===== config.mk =====
export PLATFORM = ihp-sg13g2
export DESIGN_NAME = midi_tx
export DESIGN_NICKNAME = d
export VERILOG_FILES = /design/src/rtl/midi_pkg.sv /design/src/rtl/midi_tx_uart_byte.sv /design/src/rtl/midi_tx.sv
export SDC_FILE = /design/constraint.sdc
export NUM_CORES = 1
export LEC_CHECK = 0
export ABC_CLOCK_PERIOD_IN_PS = 2300
export BUFFER_PORTS_ARGS = -buffer_cell sg13g2_buf_2
export CAP_MARGIN = 40
export CORE_AREA = 30 30 163 140
export DETAILED_ROUTE_END_ITERATION = 10
export DIE_AREA = 0 0 193 170
export GPL_TIMING_DRIVEN = 0
export PLACE_DENSITY = 0.7
export SLEW_MARGIN = 20
export SYNTH_ARGS = -nofsm -noshare
export SYNTH_HDL_FRONTEND = slang
export SYNTH_SLANG_ARGS = --single-unit

===== constraint.sdc =====
create_clock -name sys_clk -period 2.3 [get_ports sys_clk]
set_clock_uncertainty 0.2 [all_clocks]
set_input_delay 0.115 -clock sys_clk [delete_from_list [all_inputs] [get_ports sys_clk]]
set_output_delay 0.115 -clock sys_clk [all_outputs]
set_load 0.02 [all_outputs]

===== src/rtl/midi_pkg.sv =====
// Shared MIDI status constants, state encodings and status-byte decode helpers
// used by the MIDI transmit path.
package midi_pkg;

  localparam logic [7:0] NOTE_OFF         = 8'h80;
  localparam logic [7:0] NOTE_ON          = 8'h90;
  localparam logic [7:0] POLY_PRESSURE    = 8'hA0;
  localparam logic [7:0] CONTROL_CHANGE   = 8'hB0;
  localparam logic [7:0] PROGRAM_CHANGE   = 8'hC0;
  localparam logic [7:0] CHANNEL_PRESSURE = 8'hD0;
  localparam logic [7:0] PITCH_BEND       = 8'hE0;
  localparam logic [7:0] SYSEX_START      = 8'hF0;
  localparam logic [7:0] MTC_QUARTER      = 8'hF1;
  localparam logic [7:0] SONG_POSITION    = 8'hF2;
  localparam logic [7:0] SONG_SELECT      = 8'hF3;
  localparam logic [7:0] SYS_RT_MIN       = 8'hF8;

  typedef enum logic [1:0] {TX_IDLE, TX_LOAD, TX_SEND} tx_state_e;
  typedef enum logic [1:0] {UART_IDLE, UART_START, UART_DATA, UART_STOP} uart_state_e;

  function automatic int clks_per_bit(input int clk_freq, input int baud);
    return clk_freq / baud;
  endfunction

  function automatic logic is_channel_status(input logic [7:0] status);
    return (status >= NOTE_OFF) && (status < SYSEX_START);
  endfunction

  function automatic logic is_system_common(input logic [7:0] status);
    return (status >= SYSEX_START) && (status < SYS_RT_MIN);
  endfunction

  // A status without bit7 set is an illegal input and is sent as a lone byte.
  function automatic logic [1:0] midi_msg_len(input logic [7:0] status);
    logic [1:0] len;
    len = 2'd1;
    if (status[7]) begin
      case (status & 8'hF0)
        NOTE_OFF, NOTE_ON, POLY_PRESSURE, CONTROL_CHANGE, PITCH_BEND: len = 2'd3;
        PROGRAM_CHANGE, CHANNEL_PRESSURE:                             len = 2'd2;
        default: begin
          if (status == SONG_POSITION) len = 2'd3;
          else if ((status == MTC_QUARTER) || (status == SONG_SELECT)) len = 2'd2;
          else len = 2'd1;
        end
      endcase
    end
    return len;
  endfunction

endpackage


===== src/rtl/midi_tx_uart_byte.sv =====
// 8N1 byte serializer: a one-cycle load strobe starts a frame, done pulses on
// the edge that ends the stop bit. The line output is registered and idles high.
module midi_tx_uart_byte
  import midi_pkg::*;
#(
  parameter int CLKS_PER_BIT = 1536
) (
  input  logic       clk_i,
  input  logic       rst_i,
  input  logic       load_i,
  input  logic [7:0] byte_i,
  output logic       txd_o,
  output logic       done_o
);

  localparam int CW = $clog2(CLKS_PER_BIT);
  localparam logic [CW-1:0] BAUD_LAST = CW'(CLKS_PER_BIT - 1);

  uart_state_e   state_q, state_d;
  logic [CW-1:0] baud_q, baud_d;
  logic [2:0]    bit_q, bit_d;
  logic [7:0]    shreg_q, shreg_d;
  logic          txd_q, txd_d;
  logic          baud_end;

  assign baud_end = (baud_q == BAUD_LAST);
  assign txd_o    = txd_q;

  always_ff @(posedge clk_i or posedge rst_i) begin
    if (rst_i) begin
      state_q <= UART_IDLE;
      baud_q  <= '0;
      bit_q   <= '0;
      shreg_q <= '0;
      txd_q   <= 1'b1;
    end else begin
      state_q <= state_d;
      baud_q  <= baud_d;
      bit_q   <= bit_d;
      shreg_q <= shreg_d;
      txd_q   <= txd_d;
    end
  end

  // The line value is computed one cycle ahead so txd_q changes exactly on bit boundaries.
  always_comb begin
    state_d = state_q;
    baud_d  = baud_q;
    bit_d   = bit_q;
    shreg_d = shreg_q;
    txd_d   = txd_q;
    done_o  = 1'b0;
    unique case (state_q)
      UART_IDLE: begin
        txd_d = 1'b1;
        if (load_i) begin
          state_d = UART_START;
          shreg_d = byte_i;
          baud_d  = '0;
          bit_d   = '0;
          txd_d   = 1'b0;
        end
      end
      UART_START: begin
        if (baud_end) begin
          baud_d  = '0;
          state_d = UART_DATA;
          txd_d   = shreg_q[0];
        end else begin
          baud_d = baud_q + 1'b1;
        end
      end
      UART_DATA: begin
        if (baud_end) begin
          baud_d  = '0;
          shreg_d = shreg_q >> 1;
          if (bit_q == 3'd7) begin
            state_d = UART_STOP;
            txd_d   = 1'b1;
          end else begin
            bit_d = bit_q + 3'd1;
            txd_d = shreg_q[1];
          end
        end else begin
          baud_d = baud_q + 1'b1;
        end
      end
      UART_STOP: begin
        if (baud_end) begin
          baud_d  = '0;
          state_d = UART_IDLE;
          done_o  = 1'b1;
        end else begin
          baud_d = baud_q + 1'b1;
        end
      end
      default: state_d = UART_IDLE;
    endcase
  end

endmodule


===== src/rtl/midi_tx.sv =====
// MIDI OUT transmitter: accepts whole messages over valid/ready, applies
// running-status compression and sequences the bytes into the 8N1 serializer.
module midi_tx
  import midi_pkg::*;
#(
  parameter int CLK_FREQ          = 48_000_000,
  parameter int BAUD              = 31_250,
  parameter int CLKS_PER_BIT      = clks_per_bit(CLK_FREQ, BAUD),
  parameter bit RUNNING_STATUS_EN = 1'b1
) (
  input  logic       sys_clk,
  input  logic       sys_rst,
  input  logic [7:0] MSG_STATUS,
  input  logic [7:0] MSG_DATA1,
  input  logic [7:0] MSG_DATA2,
  input  logic       MSG_VALID,
  output logic       MSG_READY,
  input  logic       RS_FLUSH,
  output logic       MIDI_DOUT,
  output logic       TX_BUSY
);

  tx_state_e  state_q, state_d;
  logic [7:0] status_q, status_d;
  logic [7:0] data1_q, data1_d;
  logic [7:0] data2_q, data2_d;
  logic [7:0] rs_q, rs_d;
  logic       rs_valid_q, rs_valid_d;
  logic [1:0] len_q, len_d;
  logic [1:0] idx_q, idx_d;
  logic       armed_q;
  logic       accept, rs_hit, byte_load, byte_done;
  logic [7:0] tx_byte;

  assign MSG_READY = (state_q == TX_IDLE) && armed_q;
  assign TX_BUSY   = (state_q != TX_IDLE);
  assign accept    = MSG_READY && MSG_VALID;

  // A flush in the accept cycle wins over the stored value, forcing the status out.
  assign rs_hit = RUNNING_STATUS_EN && is_channel_status(MSG_STATUS) &&
                  rs_valid_q && !RS_FLUSH && (rs_q == MSG_STATUS);

  always_ff @(posedge sys_clk or posedge sys_rst) begin
    if (sys_rst) begin
      state_q    <= TX_IDLE;
      status_q   <= '0;
      data1_q    <= '0;
      data2_q    <= '0;
      rs_q       <= '0;
      rs_valid_q <= 1'b0;
      len_q      <= '0;
      idx_q      <= '0;
      armed_q    <= 1'b0;
    end else begin
      state_q    <= state_d;
      status_q   <= status_d;
      data1_q    <= data1_d;
      data2_q    <= data2_d;
      rs_q       <= rs_d;
      rs_valid_q <= rs_valid_d;
      len_q      <= len_d;
      idx_q      <= idx_d;
      armed_q    <= 1'b1;
    end
  end

  always_comb begin
    state_d    = state_q;
    status_d   = status_q;
    data1_d    = data1_q;
    data2_d    = data2_q;
    rs_d       = rs_q;
    rs_valid_d = rs_valid_q && !RS_FLUSH;
    len_d      = len_q;
    idx_d      = idx_q;
    byte_load  = 1'b0;
    unique case (state_q)
      TX_IDLE: begin
        if (accept) begin
          state_d  = TX_LOAD;
          status_d = MSG_STATUS | 8'h80;
          data1_d  = MSG_DATA1;
          data2_d  = MSG_DATA2;
          len_d    = midi_msg_len(MSG_STATUS);
          idx_d    = rs_hit ? 2'd1 : 2'd0;
          if (is_channel_status(MSG_STATUS)) begin
            rs_d       = MSG_STATUS;
            rs_valid_d = 1'b1;
          end else if (is_system_common(MSG_STATUS)) begin
            rs_valid_d = 1'b0;
          end
        end
      end
      TX_LOAD: begin
        byte_load = 1'b1;
        state_d   = TX_SEND;
      end
      TX_SEND: begin
        if (byte_done) begin
          if (idx_q == (len_q - 2'd1)) begin
            state_d = TX_IDLE;
          end else begin
            idx_d   = idx_q + 2'd1;
            state_d = TX_LOAD;
          end
        end
      end
      default: state_d = TX_IDLE;
    endcase
  end

  always_comb begin
    tx_byte = status_q;
    if (idx_q == 2'd1) tx_byte = data1_q & 8'h7F;
    else if (idx_q == 2'd2) tx_byte = data2_q & 8'h7F;
  end

  midi_tx_uart_byte #(
    .CLKS_PER_BIT(CLKS_PER_BIT)
  ) u_uart_byte (
    .clk_i  (sys_clk),
    .rst_i  (sys_rst),
    .load_i (byte_load),
    .byte_i (tx_byte),
    .txd_o  (MIDI_DOUT),
    .done_o (byte_done)
  );

endmodule


==> qor_table.md, run 1 <==
| Item | This run |
|---|---|
| Run status | finished, violations left |
| Failing checks | max-fanout violations |
| Die Span X | 193 um |
| Proportion of power drawn by the clock network | 21.8% |
| Areal power density over the cells | 552 nW/um2 |
| Diodes inserted | 0 |
| Max-capacitance violation count | 0 |
| # setup viols final | 0 |
| Aggregate global routing overflow | 0 |
| Worst-case vdd ir drop | 3.57 mV |
| CTS tree | built |
| Worst Setup Path Type | reg -> reg |
| Mean cell area of the mapped netlist | 19.1 um2 |
| Fin cells | 383 |
| Crit-path slowest cell | sg13g2_or4_1 |
| Largest net degree at the start of global routing | 17 |
| Part of the total power dissipated in combinational logic | 19.1% |
| Net Sw Frac | 20.6% |
| Max clock buf depth | 2 |
| # IOs | 31 |
| Family of cells with the greatest summed delay on the critical path | simple AND/OR/NAND/NOR gates |
| Total CTS buffers | 17 |
| Metal4 routed wirelength | 77 um |
| Crit path capture type | register |
| Slew of the pin with the lowest slew margin | 0.305 ns |
| Die boundary height | 170 um |
| Sequential share of power | 59.0% |
| Count of antenna-violating nets left after detailed routing | 0 |
| Share of synthesized area occupied by flip-flops and latches | 55.7% |
| Final HPWL from detailed placement | 7520 um |
| Cts hold-fix bufs | 28 |
| Path length in cells of the critical path | 7 |
| Total negative slack | 0 ns |
| Critical path data arrival time | 1.84 ns |
| Critical Path, Cell by Cell | nand3_1, or4_1, buf_4, o21ai_1, buf_8, buf_1, mux2_1 |
| Clock root buffer master | sg13g2_buf_4 |
| Number of synthesized register bits | 63 |
| Prevailing post-synth register cell | sg13g2_dfrbpq_1 |
| Count of buffering cells on the critical path with inverters included | 3 |
| Global routing usage summed across all routing layers | 4.30% |
| Setup repair after global routing missed its margin | no |
| Post-route minimum period | 1.84 ns |
| Vias per cell | 6.12 |
| Count of mapped cells out of synthesis | 290 |
| Area share of the largest cell type after synthesis | 55.7% |
| Antenna violations before repair | 0 |
| Full die area | 32,800 um2 |
| Floorplan Core Area | 14,500 um2 |
| IO Port Bufs | 28 |
| Worst R2R Path Depth | 7 |
| Number of sinks on the clock net | 63 |
| Number of well-tap cells placed | 0 |
| Largest family of logic cells by synthesized area | simple AND/OR/NAND/NOR gates |
| Number of nets at the end of the flow | 412 |
| Mux cell area share after synthesis | 12.1% |
| Length of the first detailed-routing pass in iterations | 4 |
| Area Overhead vs Synth | 22.5% |
| Critical path peak fanout | 8 |
| Switching power | 772 uW |
| Int Pwr | 2.97 mW |
| Routed length per instance | 25.9 um |
| Total via count in the routed design | 2,343 |
| XOR/XNOR Fraction of Synth Area | 2.36% |
| Count of yosys warnings during synthesis | 1 |
| Max-slew headroom at the worst pin | 87.8% |
| Clock-pin slew of the registers on the worst-case setup and hold paths | 0.03 ns |
| Worst slack after detailed placement | 0.465 ns |
| Post-synthesis share of cell area spent on and, or, nand and nor gates | 16.4% |
| Maximum operating frequency | 545 MHz |
| Count of routing violations after the opening detailed-route iteration | 124 |
| DRT Wirelength | 9910 um |
| Global placement routability congestion | 0.483 |
| Mapped Area | 5540 um2 |
| First-pass GRT wire length | 15,700 um |
| Wire length on Metal2 | 5490 um |
| Leakage | 526 nW |
| Final core utilization | 46.7% |
| Placed Cells | 337 |
| Vias in the first global route | 2,484 |
| Library cells used by synthesis | 31 |
| Share of layout cells above drive strength 1 | 13.8% |
| Compound-gate portion of the synthesized area | 9.73% |
| Period Utilization, post-route | 79.8% |
| Cell taking the most area after synthesis | sg13g2_dfrbpq_1 |
| Number of levels the H-tree was split into | 4 |
| Critical Path Max Stage Delay | 0.26 ns |
| Post-CTS setup repair buffer count | 0 |
| Effective utilization at floorplan | 38.1% |
| Startpoint kind of the worst setup timing path | register |
| Number of endpoints with negative hold slack in the final report | 0 |
| Worst hold path class | in -> async |
| Data required time at the worst endpoint | 2.31 ns |
| Post-route worst setup slack | 0.465 ns |
| Worst skew pair latency | 0.33 ns |
| Gates resized, CTS repair | 0 |
| Uppermost metal layer occupied by signal nets | Metal4 |
| DRC viols | 0 |
| Max-fanout violation count | 1 |
| Top cells by area, synth | sg13g2_dfrbpq_1, sg13g2_mux2_1, sg13g2_o21ai_1 |
| Routed length on Metal3 | 4340 um |
| Nets in the synthesized netlist | 318 |
| Number of max-slew violations in the final report | 0 |
| Number of rows created at floorplan | 29 |
worst register-to-register path, stage delays in order, from the launching register on:
cell and delay, ns:
sg13g2_dfrbpq_1 0.22, sg13g2_nand3_1 0.24, sg13g2_or4_1 0.26, sg13g2_buf_4 0.10, sg13g2_o21ai_1 0.16, sg13g2_buf_8 0.12, sg13g2_buf_1 0.21, sg13g2_mux2_1 0.22
final cells by class:
class | count | area [um2]
buffer | 10 | 120
clock buffer | 17 | 392
clock inverter | 1 | 5.44
fill | 846 | 7740
inverter | 14 | 76.2
multi-input combinational | 202 | 2250
sequential | 63 | 3090
tie | 1 | 7.26
timing repair buffer | 75 | 849
cells in the mapped netlist, types with 2 or more instances:
library cell,n
sg13g2_dfrbpq_1,63
sg13g2_mux2_1,37
sg13g2_o21ai_1,30
sg13g2_nand2_1,28
sg13g2_nor2_1,17
sg13g2_nand3_1,15
sg13g2_inv_1,14
sg13g2_a21oi_1,10
sg13g2_a221oi_1,9
sg13g2_nor2b_1,8
sg13g2_and2_1,7
sg13g2_xor2_1,7
sg13g2_nand2b_1,6
sg13g2_nor3_1,6
sg13g2_and3_1,4
sg13g2_buf_1,4
sg13g2_buf_4,4
sg13g2_a22oi_1,3
sg13g2_nand3b_1,3
sg13g2_nand4_1,2
sg13g2_or2_1,2
sg13g2_xnor2_1,2
power groups by stage:
| stage | Sequential [mW] | Combinational (mW) | Clock, mW |
|---|---|---|---|
| 2_1_floorplan | 2.16 | 0.529 | 0 |
| 3_3_place_gp | 2.22 | 0.639 | 0 |
| 6_report | 2.21 | 0.717 | 0.818 |
| 5_1_grt | 2.24 | 0.797 | 0.878 |
| 4_1_cts | 2.21 | 0.720 | 0.832 |
| 3_5_place_dp | 2.22 | 0.669 | 0 |
routing by layer:
metal	track usage, %	vias up
Metal3	7.08	20
Metal5	0	-
Metal1	-	1258
Metal2	10.5	1065
Metal4	0	0
flip-flops by register name, indices dropped and copies added, names as in the netlist:
| name | flops |
|---|---|
| armed_q | 1 |
| data1_q | 7 |
| data2_q | 7 |
| idx_q | 2 |
| len_q | 2 |
| rs_q | 8 |
| rs_valid_q | 1 |
| state_q | 2 |
| status_q | 8 |
| u_uart_byte.baud_q | 11 |
| u_uart_byte.bit_q | 3 |
| u_uart_byte.shreg_q | 8 |
| u_uart_byte.state_q | 2 |
| u_uart_byte.txd_o | 1 |
through the flow:
stage	cell area (um2)	hold slack, ns	total power, mW
final	6790	0.0467	3.74
after global routing	6790	0.0617	3.92
after global placement	5790	0.0826	2.86
after detailed placement	5930	0.0852	2.89
after CTS	6790	0.0474	3.76
after floorplan	5540	0.0142	2.69
worst paths after layout:
| kind | start | endpoint | slack, ns |
|---|---|---|---|
| setup / recovery | u_uart_byte.baud_q[0]$_DFFE_PP0P_ | u_uart_byte.shreg_q[3]$_DFFE_PP0P_ | 0.46 |
| hold / removal | sys_rst | u_uart_byte.baud_q[3]$_DFFE_PP0P_ | 0.05 |
| setup reg to reg | u_uart_byte.baud_q[0]$_DFFE_PP0P_ | u_uart_byte.shreg_q[3]$_DFFE_PP0P_ | 0.46 |
| hold reg to reg | u_uart_byte.txd_o$_DFFE_PP1P_ | u_uart_byte.txd_o$_DFFE_PP1P_ | 0.09 |
| max in group asynchronous | sys_rst | status_q[4]$_DFFE_PP0P_ | 1.31 |
| min in group sys_clk | u_uart_byte.txd_o$_DFFE_PP1P_ | u_uart_byte.txd_o$_DFFE_PP1P_ | 0.09 |
kinds of logic after synthesis:
group                  after synthesis
AND/OR/NAND/NOR                    103
buffers and inverters               24
XOR/XNOR                             9
AO/OA/AOI/OAI                       53
flip-flops                          63
multiplexers                        37
other                                1
cell usage in the layout, fill, tap and decap left out, drive strengths merged, types with 2 or more instances in the layout:
cell         count
nor2b            8
and3             4
and2             7
mux2            37
nor3             6
nand3           15
nand4            2
or2              2
a21oi           10
dfrbpq          63
nor2            18
inv             15
nand3b           3
o21ai           30
xnor2            2
nand2           28
nand2b           6
nor4             2
buf             74
dlygate4sd3     28
xor2             7
a221oi           9
a22oi            3
(Power assumes the default switching activity.)
==> run 2: changes to the inputs <==
--- a/config.mk
+++ b/config.mk
@@ -5,12 +5,13 @@
 export SDC_FILE = /design/constraint.sdc
 export NUM_CORES = 1
 export LEC_CHECK = 0
-export ABC_CLOCK_PERIOD_IN_PS = 2300
+export ABC_AREA = 1
+export ABC_CLOCK_PERIOD_IN_PS = 1800
 export BUFFER_PORTS_ARGS = -buffer_cell sg13g2_buf_2
 export CAP_MARGIN = 40
-export CORE_AREA = 30 30 163 140
+export CORE_AREA = 30 30 164 141
 export DETAILED_ROUTE_END_ITERATION = 10
-export DIE_AREA = 0 0 193 170
+export DIE_AREA = 0 0 194 171
 export GPL_TIMING_DRIVEN = 0
 export PLACE_DENSITY = 0.7
 export SLEW_MARGIN = 20
==> constraint.sdc (replaced) <==
create_clock -name sys_clk -period 1.8 [get_ports sys_clk]
set_clock_uncertainty 0.2 [all_clocks]
set_input_delay 0.09 -clock sys_clk [delete_from_list [all_inputs] [get_ports sys_clk]]
set_output_delay 0.09 -clock sys_clk [all_outputs]
set_load 0.02 [all_outputs]
==> run 2 against run 1 <==
Net effect: the flow still finishes with violations (max-fanout violations); hold slack improved by 0.022 ns; sequential power rose by 32%; flip-flop and latch count unchanged; die area grew 1.1%; worst setup slack worse by 0.33 ns; critical endpoint is now u_uart_byte.shreg_q[1]$_DFFE_PP0P_; largest cell class unchanged; largest power group unchanged.
==> qor_table.md, run 2 <==
| Item | This run | vs previous |
|---|---|---|
| Number of levels the H-tree was split into | 4 | unchanged |
| Max-fanout violation count | 1 | unchanged |
| Number of rows created at floorplan | 29 | unchanged |
| Number of nets at the end of the flow | 477 | was 412 |
| Effective utilization at floorplan | 38.5% | was 38.1% |
| Total via count in the routed design | 2,560 | was 2,343 |
| Worst hold path class | in -> async | unchanged |
| Number of well-tap cells placed | 0 | unchanged |
| Number of synthesized register bits | 63 | unchanged |
| CTS tree | built | unchanged |
| Slew of the pin with the lowest slew margin | 0.233 ns | was 0.305 ns |
| R2R setup slack | 0.14 ns | was 0.46 ns |
| Mapped Area | 5630 um2 | was 5540 um2 |
| Vias in the first global route | 2,683 | was 2,484 |
| Startpoint kind of the worst setup timing path | register | unchanged |
| Origin of the critical flop-to-flop path | u_uart_byte.baud_q[0]$_DFFE_PP0P_ | unchanged |
| Prevailing post-synth register cell | sg13g2_dfrbpq_1 | unchanged |
| Reg with most FFs | u_uart_byte.baud_q | unchanged |
| Length of the first detailed-routing pass in iterations | 4 | unchanged |
| Antenna violations before repair | 0 | unchanged |
| # setup viols final | 0 | unchanged |
| Failing checks | max-fanout violations | unchanged |
| Critical path data arrival time | 1.67 ns | was 1.84 ns |
| Max clock buf depth | 2 | unchanged |
| Vias per cell | 5.71 | was 6.12 |
| Largest family of logic cells by synthesized area | simple AND/OR/NAND/NOR gates | unchanged |
| Number of max-slew violations in the final report | 0 | unchanged |
| Count of mapped cells out of synthesis | 355 | was 290 |
| Number of sinks on the clock net | 63 | unchanged |
| Total CTS buffers | 17 | unchanged |
| Max reg flops | 11 | unchanged |
| XOR/XNOR Fraction of Synth Area | 1.55% | was 2.36% |
| Aggregate global routing overflow | 0 | unchanged |
| Post-route minimum period | 1.66 ns | was 1.84 ns |
| Global placement routability congestion | 0.496 | was 0.483 |
| Post-layout power | 5.19 mW | was 3.74 mW |
| Nets in the synthesized netlist | 383 | was 318 |
| Worst Setup Path Type | reg -> reg | unchanged |
| Register Area | 3090 um2 | unchanged |
| Critical path peak fanout | 8 | unchanged |
| Global routing usage summed across all routing layers | 4.43% | was 4.30% |
| Setup repair after global routing missed its margin | no | unchanged |
| Period Utilization, post-route | 92.4% | was 79.8% |
| Areal power density over the cells | 757 nW/um2 | was 552 nW/um2 |
| Count of yosys warnings during synthesis | 1 | unchanged |
| # IOs | 31 | unchanged |
| Most common cell after layout, fill and taps aside | sg13g2_dfrbpq_1 | unchanged |
| Data required time at the worst endpoint | 1.81 ns | was 2.31 ns |
| Leakage | 530 nW | was 526 nW |
| Die boundary height | 171 um | was 170 um |
| Full die area | 33,200 um2 | was 32,800 um2 |
| Diodes inserted | 0 | unchanged |
| Combined area of the multi-input logic cells | 2180 um2 | was 2250 um2 |
| Clock-pin slew of the registers on the worst-case setup and hold paths | 0.03 ns | about the same |
| Max-capacitance violation count | 0 | unchanged |
| Synth cell count leaders | sg13g2_dfrbpq_1, sg13g2_nand2_1, sg13g2_inv_1, sg13g2_nor2_1 | was sg13g2_dfrbpq_1, sg13g2_mux2_1, sg13g2_o21ai_1, sg13g2_nand2_1, sg13g2_nor2_1 |
| Top-count cell post-synth | sg13g2_dfrbpq_1 | unchanged |
| Post-route worst setup slack | 0.138 ns | was 0.465 ns |
| IO Port Bufs | 28 | unchanged |
| Max-slew headroom at the worst pin | 90.7% | was 87.8% |
| Area share of the largest cell type after synthesis | 54.8% | was 55.7% |
| Clock root buffer master | sg13g2_buf_4 | unchanged |
| Count of antenna-violating nets left after detailed routing | 0 | unchanged |
| Number of endpoints with negative hold slack in the final report | 0 | unchanged |
| Mean cell area of the mapped netlist | 15.9 um2 | was 19.1 um2 |
| Share of layout cells above drive strength 1 | 15.0% | was 13.8% |
| Compound-gate portion of the synthesized area | 11.3% | was 9.73% |
| DRC viols | 0 | unchanged |
| Floorplan Core Area | 14,600 um2 | was 14,500 um2 |
| Filler Cells Inserted | 856 | was 846 |
| Commonest cells after routing, fill and taps aside | sg13g2_dfrbpq_1, sg13g2_nand2_1, sg13g2_inv_1 | was sg13g2_dfrbpq_1, sg13g2_mux2_1, sg13g2_o21ai_1 |
| Top cells by area, synth | sg13g2_dfrbpq_1, sg13g2_nand2_1, sg13g2_nor2_1 | was sg13g2_dfrbpq_1, sg13g2_mux2_1, sg13g2_o21ai_1 |
| Share of synthesized area occupied by flip-flops and latches | 54.8% | was 55.7% |
| Post-synthesis share of cell area spent on and, or, nand and nor gates | 21.0% | was 16.4% |
| Final core utilization | 46.8% | was 46.7% |
| Largest net degree at the start of global routing | 17 | unchanged |
| Worst skew pair latency | 0.33 ns | about the same |
| DRT Wirelength | 10,200 um | was 9910 um |
| Area Overhead vs Synth | 21.7% | was 22.5% |
| Mux cell area share after synthesis | 4.83% | was 12.1% |
| Critical register-to-register path endpoint | u_uart_byte.shreg_q[1]$_DFFE_PP0P_ | was u_uart_byte.shreg_q[3]$_DFFE_PP0P_ |
| Worst slack after detailed placement | 0.0836 ns | was 0.465 ns |
| Routed length per instance | 22.7 um | was 25.9 um |
| Cell taking the most area after synthesis | sg13g2_dfrbpq_1 | unchanged |
| Maximum operating frequency | 602 MHz | was 545 MHz |
| Run status | finished, violations left | unchanged |
| Die Span X | 194 um | was 193 um |
| First-pass GRT wire length | 16,500 um | was 15,700 um |
| Count of routing violations after the opening detailed-route iteration | 131 | was 124 |
| Library cells used by synthesis | 30 | was 31 |
| Crit path capture type | register | unchanged |
| Worst-case vdd ir drop | 7.55 mV | was 3.57 mV |
| Worst R2R Path Depth | 11 | was 7 |
| Final HPWL from detailed placement | 7580 um | was 7520 um |
==> run 2: changes by cell type after synthesis, sizes merged, moves of 4 or more <==
| cell | change |
|---|---|
| mux2 | -22 |
| xor2 | -5 |
| a21oi | +18 |
| nor2 | +31 |
| o21ai | -4 |
| inv | +35 |
| and3 | -4 |
| and2 | -6 |
| nor2b | +4 |
| a221oi | -9 |
| nand2 | +32 |
| a22oi | +7 |
==> run 2: worst max-delay path, stage by stage, from the launching register on <==
cell             delay (ns)
sg13g2_dfrbpq_1        0.21
sg13g2_nand2_2         0.08
sg13g2_nor2_2          0.09
sg13g2_nand2_2         0.07
sg13g2_nor3_2          0.12
sg13g2_nand3_1         0.15
sg13g2_nand2_2         0.06
sg13g2_buf_1           0.19
sg13g2_buf_8           0.13
sg13g2_buf_2           0.13
sg13g2_nor2_2          0.05
sg13g2_a21oi_2         0.06
==> run 2: final cells by class <==
class | instances | area share [%]
flip-flops and latches | 63 | 45.0
multi-input cells | 234 | 31.8
repair buffers | 75 | 12.0
clock buffers | 17 | 5.72
inverters | 49 | 3.94
plain buffers | 8 | 1.27
tie cells | 1 | 0.106
clock inverters | 1 | 0.0794
==> run 2: how the worst max path moves through the flow <==
stage	endpoint	from	depth (start not counted)
after global routing	u_uart_byte.shreg_q[1]$_DFFE_PP0P_	u_uart_byte.state_q[1]$_DFFE_PP0P_	10
after global placement	data2_q[3]$_DFFE_PP0P_	sys_rst	2
after CTS	u_uart_byte.shreg_q[1]$_DFFE_PP0P_	u_uart_byte.baud_q[0]$_DFFE_PP0P_	11
after floorplan	armed_q$_DFF_PP0_	sys_rst	1
final	u_uart_byte.shreg_q[1]$_DFFE_PP0P_	u_uart_byte.baud_q[0]$_DFFE_PP0P_	11
after detailed placement	u_uart_byte.shreg_q[1]$_DFFE_PP0P_	u_uart_byte.state_q[0]$_DFFE_PP0P_	11
==> run 2: metal layers <==
metal	wire [um]	GRT usage [%]	vias up	part of all wire, %
Metal2	5440	10.9	1122	54
Metal3	4320	7.07	56	42
Metal4	403	0.177	0	4.0
Metal1	-	-	1382	-
Metal5	0	0	-	0
==> run 2: cell families (layout without fill, tap and decap cells) <==
logic type / after synthesis / after routing
other: 1 / 1
muxes: 15 / 15
buffers and inverters: 57 / 150
and+or+nand+nor: 147 / 147
AOI/OAI and AO/OA: 66 / 66
DFF: 63 / 63
xor gates and xnor gates: 6 / 6
==> run 2: where the power goes <==
part	internal, mW	switching, mW
Sequential	2.69	0.223
Clock	0.670	0.375
Combinational	0.545	0.683
Total	3.91	1.28
==> run 2: metrics by stage <==
| step | hold slack [ns] | instance area (um2) | setup TNS, ns | cells |
|---|---|---|---|---|
| 2_1_floorplan | -0.0106 | 5630 | 0 | 355 |
| 3_3_place_gp | 0.0731 | 5880 | -17.49 | 383 |
| 3_5_place_dp | 0.0791 | 6030 | 0 | 403 |
| 4_1_cts | 0.0890 | 6830 | 0 | 446 |
| 5_1_grt | 0.0996 | 6850 | 0 | 448 |
| 6_report | 0.0690 | 6850 | 0 | 448 |
==> run 2: what timing repair did <==
item                                   CTS  global route
hold buffers                            25             0
resized for setup                        0             2
endpoints found under the hold margin   33             0
setup endpoints to repair                0             8
setup buffers                            0             2
==> run 3: changes to the inputs <==
--- a/config.mk
+++ b/config.mk
@@ -5,13 +5,12 @@
 export SDC_FILE = /design/constraint.sdc
 export NUM_CORES = 1
 export LEC_CHECK = 0
-export ABC_AREA = 1
 export ABC_CLOCK_PERIOD_IN_PS = 1800
 export BUFFER_PORTS_ARGS = -buffer_cell sg13g2_buf_2
 export CAP_MARGIN = 40
-export CORE_AREA = 30 30 164 141
+export CORE_AREA = 30 30 163 140
 export DETAILED_ROUTE_END_ITERATION = 10
-export DIE_AREA = 0 0 194 171
+export DIE_AREA = 0 0 193 170
 export GPL_TIMING_DRIVEN = 0
 export PLACE_DENSITY = 0.7
 export SLEW_MARGIN = 20
==> run 3 against run 2 <==
Net effect: the flow still finishes with violations (max-fanout violations); sequential power fell by 3%; maximum frequency barely moved; worst setup slack improved by 0.00080 ns; sequential share of layout area rose by 0.28 points; power fell by 7.4%; hold slack got worse by 0.045 ns; first-iteration DRC count rose by 19%; non-clock buffer count rose by 4; flip-flop and latch count did not move; routed wire length fell by 2.3%; critical path type unchanged.
==> qor_table.md, run 3 (synthesized netlist as in run 1, its figures left out) <==
| Item | This run | vs previous |
|---|---|---|
| Max-slew headroom at the worst pin | 87.2% | was 90.7% |
| DRC viols | 0 | unchanged |
| Final HPWL from detailed placement | 7520 um | was 7580 um |
| Global placement routability congestion | 0.483 | was 0.496 |
| CTS tree | built | unchanged |
| Aggregate global routing overflow | 0 | unchanged |
| Clock root buffer master | sg13g2_buf_4 | unchanged |
| Worst slack after detailed placement | -0.0354 ns | was 0.0836 ns |
| IO Port Bufs | 28 | unchanged |
| Count of routing violations after the opening detailed-route iteration | 156 | was 131 |
| Final core utilization | 46.9% | was 46.8% |
| Most common cell after layout, fill and taps aside | sg13g2_dfrbpq_1 | unchanged |
| Area Overhead vs Synth | 23.0% | was 21.7% |
| Clock-pin slew of the registers on the worst-case setup and hold paths | 0.03 ns | about the same |
| Diodes inserted | 0 | unchanged |
| Largest net degree at the start of global routing | 17 | unchanged |
| Worst hold path class | in -> async | unchanged |
| Filler Cells Inserted | 842 | was 856 |
| Crit path capture type | register | unchanged |
| # IOs | 31 | unchanged |
| Die Span X | 193 um | was 194 um |
| Max-fanout violation count | 1 | unchanged |
| Full die area | 32,800 um2 | was 33,200 um2 |
| Die boundary height | 170 um | was 171 um |
| Number of endpoints with negative hold slack in the final report | 0 | unchanged |
| Length of the first detailed-routing pass in iterations | 4 | unchanged |
| Register Area | 3090 um2 | unchanged |
| Slew of the pin with the lowest slew margin | 0.320 ns | was 0.233 ns |
| Global routing usage summed across all routing layers | 4.32% | was 4.43% |
| Share of layout cells above drive strength 1 | 14.0% | was 15.0% |
| Effective utilization at floorplan | 38.1% | was 38.5% |
| Setup repair after global routing missed its margin | no | unchanged |
| Data required time at the worst endpoint | 1.81 ns | about the same |
| Max reg flops | 11 | unchanged |
| Post-layout power | 4.80 mW | was 5.19 mW |
| Post-route worst setup slack | 0.138 ns | about the same |
| # setup viols final | 0 | unchanged |
| Period Utilization, post-route | 92.3% | was 92.4% |
| Commonest cells after routing, fill and taps aside | sg13g2_dfrbpq_1, sg13g2_mux2_1, sg13g2_o21ai_1, sg13g2_buf_2, sg13g2_dlygate4sd3_1 | was sg13g2_dfrbpq_1, sg13g2_nand2_1, sg13g2_inv_1 |
| Vias in the first global route | 2,492 | was 2,683 |
| Max-capacitance violation count | 0 | unchanged |
| Vias per cell | 6.14 | was 5.71 |
| Maximum operating frequency | 602 MHz | about the same |
| Worst skew pair latency | 0.33 ns | about the same |
| Number of levels the H-tree was split into | 4 | unchanged |
| Total CTS buffers | 17 | unchanged |
| Floorplan Core Area | 14,500 um2 | was 14,600 um2 |
| Leakage | 525 nW | was 530 nW |
| Run status | finished, violations left | unchanged |
| Reg with most FFs | u_uart_byte.baud_q | unchanged |
| Total via count in the routed design | 2,364 | was 2,560 |
| Routed length per instance | 25.8 um | was 22.7 um |
| Areal power density over the cells | 705 nW/um2 | was 757 nW/um2 |
| Startpoint kind of the worst setup timing path | register | unchanged |
| Post-route minimum period | 1.66 ns | about the same |
| Critical path peak fanout | 8 | unchanged |
| Failing checks | max-fanout violations | unchanged |
| Combined area of the multi-input logic cells | 2250 um2 | was 2180 um2 |
| Number of well-tap cells placed | 0 | unchanged |
| Max clock buf depth | 2 | unchanged |
| Count of antenna-violating nets left after detailed routing | 0 | unchanged |
| Number of nets at the end of the flow | 414 | was 477 |
| Worst-case vdd ir drop | 4.56 mV | was 7.55 mV |
| First-pass GRT wire length | 15,800 um | was 16,500 um |
| Critical path data arrival time | 1.67 ns | about the same |
| Number of max-slew violations in the final report | 0 | unchanged |
| Number of sinks on the clock net | 63 | unchanged |
| DRT Wirelength | 9920 um | was 10,200 um |
| Worst Setup Path Type | reg -> reg | unchanged |
| Number of rows created at floorplan | 29 | unchanged |
| Antenna violations before repair | 0 | unchanged |
run 3: changes by cell type in the layout (fill, tap and decap cells not counted), sizes merged, moves of 5 or more:
cell	before	now
xor2	2	7
nand2	60	28
a22oi	10	3
and2	1	7
a21oi	28	10
nor2	49	18
inv	50	15
mux2	15	37
a221oi	0	9
run 3: final timing paths:
| path | startpoint | end | slack (ns) | depth (start not counted) |
|---|---|---|---|---|
| hold / removal | sys_rst | u_uart_byte.baud_q[3]$_DFFE_PP0P_ | 0.02 | 3 |
| setup reg to reg | u_uart_byte.baud_q[3]$_DFFE_PP0P_ | u_uart_byte.shreg_q[3]$_DFFE_PP0P_ | 0.14 | 7 |
| min in group sys_clk | u_uart_byte.txd_o$_DFFE_PP1P_ | u_uart_byte.txd_o$_DFFE_PP1P_ | 0.09 | 2 |
| setup / recovery | u_uart_byte.baud_q[3]$_DFFE_PP0P_ | u_uart_byte.shreg_q[3]$_DFFE_PP0P_ | 0.14 | 7 |
| max in group asynchronous | sys_rst | status_q[4]$_DFFE_PP0P_ | 0.84 | 5 |
| hold reg to reg | u_uart_byte.txd_o$_DFFE_PP1P_ | u_uart_byte.txd_o$_DFFE_PP1P_ | 0.09 | 2 |
run 3: what timing repair did:
item,in CTS,in global routing
resized for setup,0,1
hold buffers,29,0
setup buffers,1,0
hold endpoints to repair,33,0
pin swaps,1,0
setup endpoints to repair,7,7
run 3: critical path, cell delays in order (launching register included):
cell and delay (ns):
sg13g2_dfrbpq_1 0.21, sg13g2_nand3_1 0.18, sg13g2_or4_1 0.24, sg13g2_buf_4 0.10, sg13g2_o21ai_1 0.16, sg13g2_buf_8 0.12, sg13g2_buf_2 0.14, sg13g2_mux2_1 0.19
run 3: power by group:
group	switching, mW	total [mW]	internal, mW
sequential	0.222	2.82	2.60
clock	0.370	1.04	0.669
combinational	0.393	0.942	0.548
total	0.985	4.80	3.82
run 3: layout make-up:
cell class	instances	share of cell area (%)
Multi-Input combinational cell	202	33.0
Clock inverter	1	0.0799
Inverter	14	1.12
Tie cell	1	0.107
Clock buffer	17	5.75
Sequential cell	63	45.3
Buffer	10	1.76
Timing Repair Buffer	77	12.8
run 3: layer usage:
| metal | global-route usage [%] | wire length [um] | up-vias |
|---|---|---|---|
| Metal5 | 0 | 3 | - |
| Metal4 | 0 | 173 | 2 |
| Metal3 | 7.07 | 4340 | 36 |
| Metal2 | 10.6 | 5410 | 1065 |
| Metal1 | - | - | 1261 |
run 3: per-stage QoR:
stage / instance area (um2) / std cells / hold WS, ns / setup TNS [ns]
2_1_floorplan: 5540 / 290 / -0.0108 / 0
3_3_place_gp: 5790 / 318 / 0.0770 / -15.53
3_5_place_dp: 5930 / 337 / 0.0791 / -0.142
4_1_cts: 6810 / 385 / 0.0224 / 0
5_1_grt: 6810 / 385 / 0.0367 / 0
6_report: 6810 / 385 / 0.0244 / 0
